<file path="src/rtl/rotary_ctrl_pkg.sv">
// Shared codes and types for the front-panel input conditioning stage.
package rotary_ctrl_pkg;

    localparam int DEB_CYCLES_DEF = 1048574;
    localparam int CNT_W          = 20;

    localparam logic [2:0] PATTN_NONE = 3'b000;
    localparam logic [2:0] PATTN_BARS = 3'b001;
    localparam logic [2:0] PATTN_TRI  = 3'b010;
    localparam logic [2:0] PATTN_CIRC = 3'b100;

    typedef enum logic [1:0] {
        IDLE  = 2'd0,
        COUNT = 2'd1,
        HELD  = 2'd2
    } press_state_e;

endpackage

</file>
<file path="src/rtl/sync2.sv">
// Two-flop synchroniser for one asynchronous input, with a selectable reset level.
module sync2 #(
    parameter logic RESET_VAL = 1'b0
) (
    input  logic clk,
    input  logic reset,
    input  logic d,
    output logic q
);

    logic meta_d, meta_q;
    logic sync_d, sync_q;

    always_comb begin
        meta_d = d;
        sync_d = meta_q;
    end

    always_ff @(posedge clk) begin
        if (!reset) begin
            meta_q <= RESET_VAL;
            sync_q <= RESET_VAL;
        end else begin
            meta_q <= meta_d;
            sync_q <= sync_d;
        end
    end

    assign q = sync_q;

endmodule

</file>
<file path="src/rtl/rotary_input_ctrl.sv">
// Front-panel conditioning: synchronises encoder, push and buttons and produces
// the registered pattern/rotation/scale state plus one-cycle event strobes.
module rotary_input_ctrl
    import rotary_ctrl_pkg::*;
#(
    parameter int DEB_CYCLES = DEB_CYCLES_DEF,
    parameter int IDX_MAX    = 7,
    parameter int SCAL_MIN   = 1,
    parameter int SCAL_MAX   = 5
) (
    input  logic       clk,
    input  logic       reset,
    input  logic       rot_A,
    input  logic       rot_B,
    input  logic       rot_dwn,
    input  logic       BTN0,
    input  logic       BTN1,
    input  logic       BTN2,
    input  logic       scal_up,
    output logic [2:0] pattn,
    output logic [3:0] rot_indx,
    output logic [2:0] pattn_scal,
    output logic       step_pulse,
    output logic       step_dir,
    output logic       press_pulse
);

    localparam int             N_IN     = 7;
    // Encoder lines idle high so a reset at a detent does not look like motion.
    localparam logic [N_IN-1:0] IN_RST  = 7'b000_0011;
    localparam logic [3:0]     IDX_TOP  = 4'(IDX_MAX);
    localparam logic [2:0]     SCAL_LO  = 3'(SCAL_MIN);
    localparam logic [2:0]     SCAL_HI  = 3'(SCAL_MAX);
    localparam logic [CNT_W-1:0] DEB_LAST = CNT_W'(DEB_CYCLES - 1);

    logic [N_IN-1:0] raw_in;
    logic [N_IN-1:0] sync_out;
    logic [N_IN-1:0] in_d, in_q;

    assign raw_in = {scal_up, BTN2, BTN1, BTN0, rot_dwn, rot_B, rot_A};

    genvar gi;
    generate
        for (gi = 0; gi < N_IN; gi++) begin : g_sync
            sync2 #(.RESET_VAL(IN_RST[gi])) u_sync (
                .clk   (clk),
                .reset (reset),
                .d     (raw_in[gi]),
                .q     (sync_out[gi])
            );
        end
    endgenerate

    logic       a_s, b_s, dwn_s, scal_up_s;
    logic [2:0] btn_s;

    assign a_s       = in_q[0];
    assign b_s       = in_q[1];
    assign dwn_s     = in_q[2];
    assign btn_s     = in_q[5:3];
    assign scal_up_s = in_q[6];

    logic         deb_a_d, deb_a_q;
    logic         deb_b_d, deb_b_q;
    logic         deb_a_prev_d, deb_a_prev_q;
    logic         step;
    logic [3:0]   rot_indx_d, rot_indx_q;
    logic         step_pulse_d, step_pulse_q;
    logic         step_dir_d, step_dir_q;
    press_state_e state_d, state_q;
    logic [CNT_W-1:0] cnt_d, cnt_q;
    logic         press_pulse_d, press_pulse_q;
    logic [2:0]   pattn_scal_d, pattn_scal_q;
    logic [2:0]   pattn_d, pattn_q;

    assign in_d = sync_out;

    // Quadrature filter: deb_A only moves when both lines agree, deb_B only when they differ.
    always_comb begin
        deb_a_d = deb_a_q;
        deb_b_d = deb_b_q;
        if (a_s && b_s) begin
            deb_a_d = 1'b1;
        end else if (!a_s && !b_s) begin
            deb_a_d = 1'b0;
        end else begin
            deb_b_d = b_s;
        end
        deb_a_prev_d = deb_a_q;
    end

    assign step = deb_a_q & ~deb_a_prev_q;

    always_comb begin
        rot_indx_d   = rot_indx_q;
        step_dir_d   = step_dir_q;
        step_pulse_d = step;
        if (step) begin
            step_dir_d = deb_b_q;
            if (deb_b_q) begin
                rot_indx_d = (rot_indx_q == 4'd0) ? IDX_TOP : rot_indx_q - 4'd1;
            end else begin
                rot_indx_d = (rot_indx_q == IDX_TOP) ? 4'd0 : rot_indx_q + 4'd1;
            end
        end
    end

    always_comb begin
        state_d       = state_q;
        cnt_d         = cnt_q;
        press_pulse_d = 1'b0;
        case (state_q)
            IDLE: begin
                if (dwn_s) begin
                    state_d = COUNT;
                    cnt_d   = CNT_W'(1);
                end
            end
            COUNT: begin
                if (!dwn_s) begin
                    state_d = IDLE;
                    cnt_d   = '0;
                end else if (cnt_q == DEB_LAST) begin
                    state_d       = HELD;
                    press_pulse_d = 1'b1;
                end else begin
                    cnt_d = cnt_q + CNT_W'(1);
                end
            end
            HELD: begin
                if (!dwn_s) begin
                    state_d = IDLE;
                    cnt_d   = '0;
                end
            end
            default: begin
                state_d = IDLE;
                cnt_d   = '0;
            end
        endcase
    end

    // Scale saturates at both ends; direction is whatever the switch reads in the pulse cycle.
    always_comb begin
        pattn_scal_d = pattn_scal_q;
        if (press_pulse_q) begin
            if (scal_up_s && (pattn_scal_q < SCAL_HI)) begin
                pattn_scal_d = pattn_scal_q + 3'd1;
            end else if (!scal_up_s && (pattn_scal_q > SCAL_LO)) begin
                pattn_scal_d = pattn_scal_q - 3'd1;
            end
        end
    end

    always_comb begin
        pattn_d = pattn_q;
        if (btn_s[0]) begin
            pattn_d = PATTN_BARS;
        end else if (btn_s[1]) begin
            pattn_d = PATTN_TRI;
        end else if (btn_s[2]) begin
            pattn_d = PATTN_CIRC;
        end
    end

    always_ff @(posedge clk) begin
        if (!reset) begin
            in_q          <= IN_RST;
            deb_a_q       <= 1'b1;
            deb_b_q       <= 1'b1;
            deb_a_prev_q  <= 1'b1;
            rot_indx_q    <= 4'd0;
            step_pulse_q  <= 1'b0;
            step_dir_q    <= 1'b0;
            state_q       <= IDLE;
            cnt_q         <= '0;
            press_pulse_q <= 1'b0;
            pattn_scal_q  <= SCAL_LO;
            pattn_q       <= PATTN_NONE;
        end else begin
            in_q          <= in_d;
            deb_a_q       <= deb_a_d;
            deb_b_q       <= deb_b_d;
            deb_a_prev_q  <= deb_a_prev_d;
            rot_indx_q    <= rot_indx_d;
            step_pulse_q  <= step_pulse_d;
            step_dir_q    <= step_dir_d;
            state_q       <= state_d;
            cnt_q         <= cnt_d;
            press_pulse_q <= press_pulse_d;
            pattn_scal_q  <= pattn_scal_d;
            pattn_q       <= pattn_d;
        end
    end

    assign pattn       = pattn_q;
    assign rot_indx    = rot_indx_q;
    assign pattn_scal  = pattn_scal_q;
    assign step_pulse  = step_pulse_q;
    assign step_dir    = step_dir_q;
    assign press_pulse = press_pulse_q;

endmodule

</file>
<file path="config.mk">
export PLATFORM = asap7
export DESIGN_NAME = rotary_input_ctrl
export DESIGN_NICKNAME = d
export VERILOG_FILES = /design/src/rtl/rotary_ctrl_pkg.sv /design/src/rtl/sync2.sv /design/src/rtl/rotary_input_ctrl.sv
export SDC_FILE = /design/constraint.sdc
export NUM_CORES = 1
export LEC_CHECK = 0
export BUFFER_PORTS_ARGS = -buffer_cell BUFx4_ASAP7_75t_R
export CORE_MARGIN = 1
export CORE_UTILIZATION = 60
export CORNER = TC
export DETAILED_ROUTE_END_ITERATION = 8
export GPL_ROUTABILITY_DRIVEN = 0
export GPL_TIMING_DRIVEN = 1
export PLACE_DENSITY = 0.82
export REMOVE_ABC_BUFFERS = 1
export SETUP_SLACK_MARGIN = 15.0
export SYNTH_ARGS = -nofsm -noshare
export SYNTH_HDL_FRONTEND = slang
export SYNTH_HIERARCHICAL = 1
export SYNTH_MINIMUM_KEEP_SIZE = 0
export SYNTH_SLANG_ARGS = --single-unit
</file>
<file path="constraint.sdc">
# times in ps, capacitances in fF
create_clock -name clk -period 380 [get_ports clk]
set_input_delay 57 -clock clk [delete_from_list [all_inputs] [get_ports clk]]
set_output_delay 57 -clock clk [all_outputs]
set_load 0.5 [all_outputs]
</file>
After elaboration in Yosys (flattened, before gate mapping)
Index checks and enable logic that the tools add are counted.
W data, S select, Z words.

cells by class
  bitwise operators = 5
  eq/ne operators = 8
  order comparisons = 2
  reduce and logical (&&, ||, !) cells = 20
  add/subtract/negate cells = 5
  muxes and demuxes = 19

operator list
  operator                 count
  $mux W20                 4
  $pmux W20 S3             1
  $add A20 B1 Y20 const B  1
  $eq A20 B20 Y1 const B   1
  $mux W2                  6
  $mux W4                  3
  $reduce_and A3 Y1        3
  $mux W3                  2
  $ne A3 B3 Y1 const B     2
  $pmux W2 S3              1
  $add A4 B1 Y4 const B    1
  $eq A4 B3 Y1 const B     1
  $logic_and A1 B1 Y1      4
  $logic_not A4 Y1         1
  $ne A2 B2 Y1 const B     2
  $not A1 Y1               4
  $reduce_and A2 Y1        2
  $reduce_bool A2 Y1       2
  $reduce_or A2 Y1         2
  $sub A4 B1 Y4 const B    1
  $add A3 B1 Y3 const B    1
  $gt A3 B1 Y1 const B     1
  $logic_not A1 Y1         3
  $lt A3 B3 Y1 const B     1
  other kinds (8)          9

word-level totals
  logic and storage cells = 87
  output and inout bits = 13
  input port bits = 9
  register bits = 59

Depth between registers and ports, before layout
  depth in word-level cells = 4
  mapped depth = 7
  mapped depth without buffers = 5

Cells and area by module
The synthesis kept the hierarchy.

by module, submodules not included
  module             area each (sq um)  seq. area each (sq um)  cells each  times used
  rotary_input_ctrl  34.453             13.122                  278         1
  sync2              0.977              0.583                   6           7

Least setup slack after synthesis
Ideal clock, no wire load.

  path type = register -> register
  start = register cnt_q[10]
  end = register cnt_q[15]
  buffers on the path = 0
  stages on the path, launching flop included = 6
  setup time = 5.7 ps
  setup slack = 70.3 ps
  period minus slack after synthesis = 309.7 ps
  data arrival time = 304.0 ps
  data required time = 374.3 ps
  cells stage by stage = DFFHQNx1 OR4x1 OR5x1 OR5x1 AO32x1 OA21x2

on the way
  cells in the longest elaborated chain, start to end = 4
  elaborated cells between the ends (all ways) = 7
  those cells by class = add/sub (1); eq/ne (2); mux (3); reduce/logical (1)

RTL lines
  item                    RTL line                  RTL
  start, declared         rotary_input_ctrl.sv:71   logic [CNT_W-1:0] cnt_d, cnt_q;
  start signal, assigned  rotary_input_ctrl.sv:189  cnt_q <= cnt_d;
  $add A20 B1 Y20         rotary_input_ctrl.sv:127  cnt_d = cnt_q + CNT_W'(1);
  $mux W20                rotary_input_ctrl.sv:123  end else if (cnt_q == DEB_LAST) begin
  $mux W20                rotary_input_ctrl.sv:120  if (!dwn_s) begin
  $pmux W20 S3            rotary_input_ctrl.sv:112  case (state_q)

Several ways; a longest one is shown, not always the timed one. The select of a mux whose other input is x is not followed.
A chain may end at the register's enable or synchronous reset.

Worst setup path after layout
  start = register cnt_q[8]
  end = register cnt_q[15]

Same word-level chain as after synthesis.

==> results by group <==
Timing
  • Minimum clock period: 342.2 ps
  • Period utilisation layout: 0.9004
  • Unrepaired setup endpoints after global routing: no
  • Hold Slack: 12.44 ps
  • Final hold viol count: 0
  • Fmax: 2923 MHz
  • Final Max Slew Viols: 0
  • Worst Skew: 6.039 ps
  • Fin Setup TNS: 0 ps
  • Slew HR: 0.6676
  • Tightest Pin Transition: 106.4 ps
  • Final setup fails: 0

Clock network
  • Clock transition at the registers of the reported paths: 37 ps
  • CTS root buffer: BUFx2
  • Setup Fix Bufs, Post-CTS: 0
  • CTS Buffer Depth: 2
  • TritonCTS Buffers: 9
  • # H-tree levels: 3
  • Clock sinks: 59
  • CTS tree: done
  • Clock latency on the worst-skew pair: 64 ps
  • Post-CTS Resized: 0
  • Hold_buf cts: 0

Synthesis
  • Synth cell types: 31
  • Ys Warns: 39
  • Mean area per synthesized cell: 0.1290 um^2
  • Yosys reg bits: 59
  • Predominant post-synthesis flop cell: DFFHQNx1
  • Seq/Total Area, Yosys: 0.4167
  • Ys async rst share: 0
  • Mapped Cells: 320
  • Post-synthesis instance area: 41.29 um^2

Routing
  • Post-route ant nets: 0
  • Vias post-DR: 2766
  • M3 WL: 318 um
  • Top sig layer: M5
  • Drc violations: 0
  • WL M2: 262 um
  • DR WL/cell: 1.600 um
  • DR iter-0 viols: 83
  • DRT Wirelength: 651 um
  • Via density: 6.796
  • Drt pass-1 iters: 4
  • DR WL M4: 57 um

Placement
  • Detailed Place HPWL: 453.5 um
  • PortBufs: 21
  • Post-DP Area: 44.51 um^2

Worst setup path
  • Worst-path fanout max: 6
  • Number of buffers and inverters on the critical path: 0
  • CP startpoint kind: register
  • Worst path top cell family by delay: simple AND/OR/NAND/NOR gates
  • Worst path cell trace: OR4x1, OR5x1, OR5x1, AO32x1, OA21x2
  • Most used cell, CP: OR5x1
  • R2R depth: 5
  • Critical path depth: 5
  • Req. time, crit path: 441 ps
  • Setup CP Type: reg -> reg
  • Crit path capture type: register
  • Worst EP arrival: 403 ps
  • Slowest stage delay, CP: 76 ps
  • Slowest cell on crit path: DFFHQNx1

Finish
  • Nets@finish: 351
  • Post-layout util: 0.6972
  • Share of cells above drive strength 1: 0.3602
  • ANT cells: 0
  • Post-route cell area: 46.66 um^2
  • Commonest non-fill, non-tap cell in the layout: DFFHQNx1
  • Synth-to-Final Area Change: 12.99%
  • Most frequent cells in the layout: DFFHQNx1 (59), INVx1 (51), OA21x2 (21), BUFx4 (21), OR3x1 (18)

Global routing
  • Total GRT Usage: 0.07745
  • Largest net degree at the start of global routing: 50
  • Vias in the first global route: 2587
  • Gr ovfl total: 0
  • First-pass GRT wire length: 1.091 mm

Pwr
  • Static Leak: 0.04509 uW
  • Pwr/cell area: 8032 mW/mm^2
  • Maximum vdd drop: 0.002586 V

Job
  • Max-cap violation count: 0

Hold path
  • Cells on Worst Hold Path: 3
  • Worst Hold Class: in -> reg

Floorplan
  • Die H: 10.30 um
  • Die area: 106.0 um^2
  • Core Box Area: 66.92 um^2
  • Starting Density: 0.6170
  • IO Pins: 22
  • Die width: 10.30 um
  • Std cell rows: 30

Run status
  • Status: finished clean
-- report_power, final --
group | leakage [uW] | total, uW | switching [uW] | internal [uW]
Combinational | 0.0293 | 16.8 | 8.21 | 8.56
Clock | 0.00286 | 171 | 77.6 | 93.1
Sequential | 0.0130 | 187 | 2.22 | 185
Total | 0.0451 | 375 | 88.1 | 287
-- per-stage QoR --
| stage | setup slack (ps) | cells | power (uW) |
|---|---|---|---|
| global placement | 57.51 | 391 | 212.0 |
| floorplan | 70.18 | 309 | 204.7 |
| global route | 35.39 | 407 | 383.1 |
| CTS | 45.66 | 407 | 376.5 |
| finish | 37.83 | 407 | 374.7 |
| detailed placement | 52.48 | 391 | 212.2 |
-- area by class of cell --
type,instances,area (um^2)
tap,60,1.750
fill,359,20.27
multi-input combinational,192,20.63
inverter,58,2.639
sequential,59,17.20
clock buffer,12,1.735
clock inverter,4,0.4082
timing repair buffer,22,2.289
-- sequential cells by signal, indices dropped and copies added (netlist names) --
| signal | flops |
|---|---|
| pattn_scal | 3 |
| cnt_q | 20 |
| deb_a_prev_q | 1 |
| g_sync.u_sync/q | 7 |
| in_q | 7 |
| step_pulse | 1 |
| deb_b_q | 1 |
| press_pulse | 1 |
| g_sync.u_sync/meta_q | 7 |
| deb_a_prev_d | 1 |
| rot_indx | 4 |
| state_q | 2 |
| pattn | 3 |
| step_dir | 1 |
-- tightest hold or removal path, delay by kind of cell --
| family | cells | cell delay (ps) |
|---|---|---|
| AND/OR/NAND/NOR | 1 | 7 |
| buffers and inverters | 2 | 30 |
-- synthesized netlist by cell type (all sizes together) (2+ instances only) --
cell type  number  area (um^2)
AND2           26        2.858
OA31            4       0.8748
AOI211          3       0.5249
OAI21           2       0.2333
AO21           17        1.487
AO221           3       0.4374
DFFHQN         59        17.20
OA21           21        2.143
MAJ             2       0.2624
INV            58        2.639
AO32            8       0.9331
AND5            3       0.3499
BUF            11       0.8165
AND3           15        1.312
AND4            6       0.6124
XNOR2           3       0.4811
NOR2           11       0.9623
OR3            18        1.575
OR5             6       0.6998
OR2             9       0.7873
NAND2          11        1.196
OA211          10        1.166
NOR3            2       0.3208
OR4             8       0.8165
AOI21           2       0.2333
-- metal layers --
metal,up-vias,GRT usage
M1,1143,-
M2,1465,0.1743
M3,144,0.1482
M4,14,0.03481
M5,0,0.02103
M6,0,0
M7,-,0
-- cells by family (layout without fill, tap and decap cells) --
| logic type | after synthesis | after routing | share of synthesized area |
|---|---|---|---|
| adder cells (fa/ha/maj) | 2 | 2 | 0.006356 |
| AND/OR/NAND/NOR | 115 | 115 | 0.2782 |
| flip-flops | 59 | 59 | 0.4167 |
| AO/OA/AOI/OAI | 72 | 72 | 0.2034 |
| XOR/XNOR | 3 | 3 | 0.01165 |
| buffers and inverters | 69 | 96 | 0.08369 |
-- path summary, 6_finish.rpt --
check / start / to / slack [ps]
max reg2reg: cnt_q[8]$_SDFFE_PN0P_ / cnt_q[15]$_SDFFE_PN0P_ / 38
min reg2reg: g_sync[0].u_sync/meta_q$_SDFF_PN1_ / g_sync[0].u_sync/q$_SDFF_PN1_ / 49
max: cnt_q[8]$_SDFFE_PN0P_ / cnt_q[15]$_SDFFE_PN0P_ / 38
min: rot_A / g_sync[0].u_sync/meta_q$_SDFF_PN1_ / 12
Power figures use the tool's default switching activity.
